--- config.mk ---
export PLATFORM = ihp-sg13g2
export DESIGN_NAME = alu_cmd_sequencer
export DESIGN_NICKNAME = d
export VERILOG_FILES = /design/src/rtl/alu_cmd_sequencer.sv
export SDC_FILE = /design/constraint.sdc
export NUM_CORES = 1
export LEC_CHECK = 0
export ABC_AREA = 0
export ABC_CLOCK_PERIOD_IN_PS = 1500
export BUFFER_PORTS_ARGS = -buffer_cell sg13g2_buf_4
export CAP_MARGIN = 20
export CELL_PAD_IN_SITES_DETAIL_PLACEMENT = 1
export CELL_PAD_IN_SITES_GLOBAL_PLACEMENT = 1
export CORE_MARGIN = 20
export CORE_UTILIZATION = 49
export CTS_BUF_LIST = sg13g2_buf_8
export CTS_CLUSTER_DIAMETER = 100
export CTS_CLUSTER_SIZE = 8
export DETAILED_ROUTE_END_ITERATION = 6
export PLACE_DENSITY = 0.94
export SYNTH_ARGS = -nofsm -noshare
export SYNTH_HDL_FRONTEND = slang
export SYNTH_SLANG_ARGS = --single-unit
--- constraint.sdc ---
create_clock -name clk -period 1.5 [get_ports clk]
set_input_delay 0.3 -clock clk [delete_from_list [all_inputs] [get_ports clk]]
set_output_delay 0.3 -clock clk [all_outputs]
set_load 0.005 [all_outputs]
--- src/rtl/alu_cmd_sequencer.sv ---
// rtl/alu_cmd_sequencer.sv - command FIFO and issue FSM driving the combinational ALU
// Operand A always comes from the accumulator; every command produces exactly one tagged response.
module alu_cmd_sequencer #(
  parameter int WIDTH = 6,
  parameter int DEPTH = 4
) (
  input  logic             clk,
  input  logic             rst_n,
  input  logic             cmd_valid,
  output logic             cmd_ready,
  input  logic [1:0]       cmd_kind,
  input  logic [3:0]       cmd_op,
  input  logic [WIDTH-1:0] cmd_b,
  output logic             alu_valid,
  output logic [3:0]       alu_ctrl,
  output logic [WIDTH-1:0] alu_a,
  output logic [WIDTH-1:0] alu_b,
  input  logic [WIDTH-1:0] alu_out,
  input  logic             alu_carry,
  input  logic             alu_zero,
  output logic             rsp_valid,
  input  logic             rsp_ready,
  output logic [WIDTH-1:0] rsp_data,
  output logic             rsp_carry,
  output logic             rsp_zero,
  output logic [3:0]       rsp_tag,
  output logic [WIDTH-1:0] acc,
  output logic             busy
);

  localparam int AW = (DEPTH > 1) ? $clog2(DEPTH) : 1;
  localparam int CW = $clog2(DEPTH + 1);
  localparam logic [CW-1:0] FULL_CNT = CW'(DEPTH);

  localparam logic [1:0] K_EXEC  = 2'b00;
  localparam logic [1:0] K_LOAD  = 2'b01;
  localparam logic [1:0] K_PEEK  = 2'b10;
  localparam logic [1:0] K_CLEAR = 2'b11;

  typedef enum logic [1:0] {
    IDLE  = 2'd0,
    ISSUE = 2'd1,
    RESP  = 2'd2
  } state_t;

  state_t state, state_next;

  logic [1:0]       fifo_kind [DEPTH];
  logic [3:0]       fifo_op   [DEPTH];
  logic [WIDTH-1:0] fifo_b    [DEPTH];
  logic [AW-1:0]    wr_ptr, rd_ptr;
  logic [CW-1:0]    count;
  logic [3:0]       tag_cnt;

  logic             push, pop, fifo_empty;
  logic [1:0]       head_kind;
  logic [3:0]       head_op;
  logic [WIDTH-1:0] head_b;

  assign fifo_empty = (count == '0);
  assign cmd_ready  = (count != FULL_CNT);
  assign push       = cmd_valid && cmd_ready;
  assign pop        = (state == IDLE) && !fifo_empty;
  assign head_kind  = fifo_kind[rd_ptr];
  assign head_op    = fifo_op[rd_ptr];
  assign head_b     = fifo_b[rd_ptr];
  assign busy       = !fifo_empty || (state != IDLE);
  assign rsp_tag    = tag_cnt;

  // Storage is not reset; only the pointers and count define validity.
  always_ff @(posedge clk) begin
    if (push) begin
      fifo_kind[wr_ptr] <= cmd_kind;
      fifo_op[wr_ptr]   <= cmd_op;
      fifo_b[wr_ptr]    <= cmd_b;
    end
  end

  always_ff @(posedge clk or negedge rst_n) begin
    if (!rst_n) begin
      wr_ptr <= '0;
      rd_ptr <= '0;
      count  <= '0;
    end else begin
      if (push) wr_ptr <= wr_ptr + AW'(1);
      if (pop)  rd_ptr <= rd_ptr + AW'(1);
      if (push && !pop)      count <= count + CW'(1);
      else if (pop && !push) count <= count - CW'(1);
    end
  end

  always_ff @(posedge clk or negedge rst_n) begin
    if (!rst_n) state <= IDLE;
    else        state <= state_next;
  end

  always_comb begin
    state_next = state;
    case (state)
      IDLE:    if (!fifo_empty) state_next = (head_kind == K_EXEC) ? ISSUE : RESP;
      ISSUE:   state_next = RESP;
      RESP:    if (rsp_ready) state_next = IDLE;
      default: state_next = IDLE;
    endcase
  end

  always_ff @(posedge clk or negedge rst_n) begin
    if (!rst_n) begin
      acc       <= '0;
      tag_cnt   <= '0;
      alu_valid <= 1'b0;
      alu_ctrl  <= '0;
      alu_a     <= '0;
      alu_b     <= '0;
      rsp_valid <= 1'b0;
      rsp_data  <= '0;
      rsp_carry <= 1'b0;
      rsp_zero  <= 1'b0;
    end else begin
      case (state)
        IDLE: begin
          if (pop) begin
            case (head_kind)
              K_EXEC: begin
                alu_ctrl  <= head_op;
                alu_a     <= acc;
                alu_b     <= head_b;
                alu_valid <= 1'b1;
              end
              K_LOAD: begin
                acc       <= head_b;
                rsp_data  <= head_b;
                rsp_carry <= 1'b0;
                rsp_zero  <= (head_b == '0);
                rsp_valid <= 1'b1;
              end
              K_PEEK: begin
                rsp_data  <= acc;
                rsp_carry <= 1'b0;
                rsp_zero  <= (acc == '0);
                rsp_valid <= 1'b1;
              end
              K_CLEAR: begin
                acc       <= '0;
                rsp_data  <= '0;
                rsp_carry <= 1'b0;
                rsp_zero  <= 1'b1;
                rsp_valid <= 1'b1;
              end
              default: ;
            endcase
          end
        end
        ISSUE: begin
          rsp_data  <= alu_out;
          rsp_carry <= alu_carry;
          rsp_zero  <= alu_zero;
          acc       <= alu_out;
          alu_valid <= 1'b0;
          rsp_valid <= 1'b1;
        end
        RESP: begin
          if (rsp_ready) begin
            rsp_valid <= 1'b0;
            tag_cnt   <= tag_cnt + 4'd1;
          end
        end
        default: ;
      endcase
    end
  end

endmodule
Yosys cells after proc, flatten, opt, wreduce, memory -nomap -nowiden
Memory sizes are Yosys's and may differ from the RTL's. A register that Yosys moved wholly into a read port is not among the register bits.
Cells that the tools add are included.
W data, S select, Z words.
{ "totals": {"ff_bits": 41, "ramBits": 48, "inputBits": 24, "out_inout_bits": 38, "elab_cells": 88, "mem_count": 3} }
{ "memory_table": {"columns": ["memory", "words", "width", "rd", "rd_ports_with_merged_regs", "wr", "line", "source"], "rows": [
  ["fifo_b", 4, 6, 1, 0, 1, "50", "logic [WIDTH-1:0] fifo_b [DEPTH];"],
  ["fifo_op", 4, 4, 1, 1, 1, "49", "logic [3:0] fifo_op [DEPTH];"],
  ["fifo_kind", 4, 2, 1, 0, 1, "48", "logic [1:0] fifo_kind [DEPTH];"]
]} }
{ "op_classes": {"addsub": 5, "n_eq_ne": 13, "mux": 27, "reduce_logical": 27} }
{ "op_table": {"columns": ["op", "n"], "rows": [
  ["$pmux W6 S2", 3],
  ["$pmux W6 S3", 1],
  ["$reduce_and A3 Y1", 5],
  ["$logic_not A6 Y1", 2],
  ["$mux W6", 2],
  ["$mux W1", 10],
  ["$ne A2 B2 Y1 const B", 4],
  ["$eq A2 B2 Y1 const B", 3],
  ["$mux W2", 3],
  ["$mux W3", 2],
  ["$pmux W1 S2", 3],
  ["$pmux W1 S3", 2],
  ["$pmux W2 S3", 1],
  ["$reduce_bool A2 Y1", 3],
  ["$add A2 B1 Y2 const B", 2],
  ["$add A4 B1 Y4 const B", 1],
  ["$eq A2 B1 Y1 const B", 2],
  ["$logic_and A1 B1 Y1", 4],
  ["$logic_not A1 Y1", 4],
  ["$logic_not A2 Y1", 2],
  ["$ne A4 B1 Y1 const B", 1],
  ["$reduce_and A2 Y1", 2],
  ["$reduce_and A4 Y1", 1],
  ["$add A3 B1 Y3 const B", 1],
  ["8 further kinds", 8]
]} }

Logic depth before layout (Yosys ltp)
{ "depth": {"ltp_word": 6, "depth_mapped": 7, "ltp_nobuf": 5} }

Worst setup path before layout
Ideal clock, no wire load.
{ "synth_path": {"kind": "register -> register", "startpoint": "register rd_ptr[0]", "endpoint": "register alu_b[3]", "setup_time_ns": 0.122, "arrival_ns": 1.149, "path_slack_ns": 0.229, "stages_incl_launch_ff": 6, "cell_sequence": "dfrbpq_1 -> buf_8 -> mux4_1 -> nor3_2 -> buf_8 -> mux2_1"} }
{ "synth_between": {"elab_chain_len": 3, "elab_cells_between_ends": 4} }
{ "synth_lines": {"columns": ["item", "line", "source"], "rows": [
  ["from (decl)", "51", "logic [AW-1:0] wr_ptr, rd_ptr;"],
  ["from (signal assigned)", "86", "if (pop) rd_ptr <= rd_ptr + AW'(1);"],
  ["$mem_v2 Z4 W2", null, null],
  ["$logic_not A2 Y1", "123", "case (head_kind)"],
  ["$reduce_and A3 Y1 (no line)", null, null],
  ["to (signal assigned)", "114", "alu_b <= '0;"],
  ["to (signal assigned)", "127", "alu_b <= head_b;"],
  ["to (decl)", "17", "output logic [WIDTH-1:0] alu_b,"]
]} }
Parallel ways exist; a longest one is shown, timed or not.
A chain may end at the register's enable or synchronous reset.

Worst setup path after layout
{ "layout_path": {"startpoint": "register rd_ptr[0]", "endpoint": "register rsp_data[3]"} }
{ "layout_between": {"elab_chain_len": 5, "elab_cells_between_ends": 10} }
{ "layout_lines": {"columns": ["item", "line", "source"], "rows": [
  ["$mem_v2 Z4 W2", null, null],
  ["$eq A2 B2 Y1 / $eq A2 B1 Y1 (equally long branches)", "123", null],
  ["$pmux W6 S3", "123", null],
  ["$mux W6", "122", "if (pop) begin"],
  ["$pmux W6 S2", "120", "case (state)"],
  ["to (signal assigned)", "155", "rsp_data <= alu_out;"],
  ["to (decl)", "23", "output logic [WIDTH-1:0] rsp_data,"]
]} }
Parallel ways exist; a longest one is shown, timed or not. The select of a mux whose other input is x is not followed.

==> key figures <==
Clocking
  • Clock-pin slew on the worst setup and hold paths: 0.03 ns
  • Clock H-tree levels: 4
  • Clock Latency Late Sink: between 0.2 and 0.25 ns
  • CTS root buf: buf_8
  • CTS sink cnt: 93
  • Post-CTS Hold Buffers: 0
  • Clock buffer depth: 2
  • CTS tree: built
  • CTS Buf Count: 17

STA
  • RSZ-0062 raised after global routing: false
  • Minimum clock period: 1.37 ns
  • Max Clock Skew: ~0.0038 ns
  • Worst Tran Pin Value: around 0.28 ns
  • Final Max Tran Viols: 0
  • Setup Viol. Count Final: 0
  • Relative slew slack: 88.7%
  • Max-fanout violation count: 1
  • Total Neg Setup Slack: 0 ns
  • Fin crit share: 91.4%
  • Fin. Hold Viols: 0
  • Max Clock Freq: 729 MHz

Finish
  • Fin cells: 443
  • Layout cell share with drive strength beyond 1: 20.5%
  • Layout area overhead: 23.9%
  • Final core area utilization: 64.1%
  • Fillers: slightly above 800
  • Final #Nets: 466
  • Ant. Diodes: 0
  • Multi-input logic area: 2740 sq um
  • FF+latch area: between 4000 and 5000 sq um

Synthesis
  • Cell count after synthesis: 297
  • Ys Warns: 1
  • Syn avg cell area: 25.2 sq um
  • Sequential fraction of the synthesis area: between 60% and 70%
  • Mapped Area: 7480 sq um
  • Cell variety after synth: 31
  • Synth Flop Type: dfrbpq_1
  • Number of synthesized register bits: 93

Critical path
  • Path depth of the worst reg2reg path: 5
  • Critical Path AT: 1.48 ns
  • Critical Path RT: 1.61 ns
  • Kind of critical path: register to register
  • Startpoint types: register
  • Crit path max fanout: 7
  • Critical path endpoint category: register

Route
  • Post-Route WL: 15200 um
  • Via Count: 2816
  • Initial DRC count: 161
  • Drt wl/cell: roughly 34 um
  • Routed vias/inst: 6.36
  • Routed Antenna Nets: 0
  • Detailed Routing Iterations Pass 1: 4
  • Detailed-route DRC error count: 0

Placed design
  • Hpwl dp: ~11000 um
  • Number of port buffers: 61
  • RD Place Congestion: between 0.4 and 0.5
  • DP Cell Count: 423

Flow run
  • Max cap viols: 0

Global route
  • Total gr overflow: 0
  • First-pass GRT wire length: between 20000 and 25000 um
  • Largest net degree at the start of global routing: 17
  • Initial antenna violation count: 0
  • GRT Overall Usage: under 10%
  • Vias in the first global route: 3021

Min path
  • Hold Path Stages: 3
  • Worst hold path class: primary input to register

Power
  • Leakage power: 351 nW
  • Worst VDD drop: 15400 uV
  • Pwr/cell area: 1180 nW/um^2

Floorplan
  • Core box area: 14500 sq um
  • Initial core utilization: 51.7%
  • Well Taps: 0
  • Die H: ~160 um
  • # rows: 31
  • Die area: around 27000 sq um
  • I/O Pins: 62
  • Die W: 164 um

Run status
  • Status: finished with violations
  • Violations in the final reports: max-fanout violations
## stage by stage
| stage | setup WS, ns | cell area [sq um] | power, mW | hold WS, ns |
|---|---|---|---|---|
| global placement | 0.111 | 8850 | 9.31 | 0.274 |
| CTS | 0.0426 | 9270 | 11.0 | 0.230 |
| finish | 0.129 | 9270 | 11.0 | 0.237 |
| global route | 0.0219 | 9270 | 11.5 | 0.236 |
| detailed placement | 0.0473 | 8850 | 9.52 | 0.284 |
| floorplan | 0.229 | 7820 | 8.01 | 0.268 |
## worst paths after layout
path                       startpoint  slack [ns]     endpoint
hold reg to reg            rsp_tag[3]        0.29   rsp_tag[3]
setup / recovery            rd_ptr[0]        0.13  rsp_data[3]
max in group asynchronous       rst_n        0.79  rsp_data[4]
setup reg to reg            rd_ptr[0]        0.13  rsp_data[3]
hold / removal              alu_carry        0.24    rsp_carry
min in group asynchronous       rst_n        0.29       acc[2]
## Yosys cell counts (2+ instances only)
master / n / area, sq um
mux4_1: 12 / 457
a21oi_1: 18 / 163
xor2_1: 3 / 43.5
a22oi_1: 12 / 130
buf_1: 7 / 50.8
nor2b_1: 3 / 27.2
o21ai_1: 5 / 45.4
nor2_1: 19 / 138
nor4_1: 4 / 43.5
buf_8: 2 / 47.2
and3_1: 2 / 25.4
nand2b_1: 2 / 18.1
nand2_1: 8 / 58.1
nor3_1: 4 / 36.3
a21oi_2: 2 / 29.0
and2_1: 3 / 27.2
mux2_1: 70 / 1270
buf_4: 2 / 29.0
inv_1: 7 / 38.1
dfrbpq_1: 93 / 4560
a221oi_1: 2 / 29.0
xnor2_1: 8 / 116
## cell families after synthesis
kind of cell	after synthesis	synth area share, %
mux	82	23.1
other cells	1	0.0970
simple gates	51	5.94
buf+inv	19	2.33
xor+xnor	11	2.14
compound gates	40	5.48
flops	93	60.9
## cell usage in the layout (no fill, tap or decap)
master / instances
a21o_1: 1
a21oi_1: 18
a21oi_2: 2
a221oi_1: 2
a22oi_1: 12
and2_1: 3
and3_1: 2
buf_1: 21
buf_2: 5
buf_4: 62
buf_8: 20
dfrbpq_1: 93
inv_1: 10
mux2_1: 70
mux4_1: 12
nand2_1: 8
nand2b_1: 2
nand3_1: 1
nand3b_1: 1
nor2_1: 19
nor2_2: 1
nor2b_1: 3
nor3_1: 4
nor3_2: 1
nor4_1: 4
o21ai_1: 5
or2_1: 1
or3_1: 1
tiehi: 48
xnor2_1: 8
xor2_1: 3
## cell type report
cell class	count	share of cell area (%)
tie	48	3.76
multi-input combinational	184	29.6
sequential	93	49.1
clock buffer	17	4.33
timing repair buffer	91	12.6
inverter	7	0.411
clock inverter	3	0.176
## registers in the layout (all words and copies together), names as in the netlist, 6 cells and up
| register | flops |
|---|---|
| fifo_b | 24 |
| fifo_op | 16 |
| fifo_kind | 8 |
| acc | 6 |
| alu_a | 6 |
| alu_b | 6 |
| rsp_data | 6 |
## worst max-delay path, cell delays in order, from the launching register on
cell and delay [ns]:
dfrbpq_1 0.24, mux4_1 0.35, nor2b_1 0.25, a22oi_1 0.14, a21oi_1 0.14, mux2_1 0.13
## layer usage
layer / GRT usage [%] / routed length (um) / vias to the layer above
Metal3: 11.8 / 6560 / 74
Metal4: 0.0171 / 471 / 2
Metal1: - / - / 1419
Metal5: 0 / 0 / -
Metal2: 20.9 / 8220 / 1321
## power by group
part / internal [mW] / switching (mW) / total (mW)
Sequential: 5.14 / 0.620 / 5.77
Combinational: 2.22 / 1.56 / 3.78
Clock: 0.831 / 0.606 / 1.44
## what timing repair did
| item | 4_1_cts | 5_1_grt |
|---|---|---|
| endpoints found under the setup margin | 0 | 1 |
| setup buffers | 0 | 0 |
| resized for setup | 0 | 1 |
(Power assumes the default switching activity.)
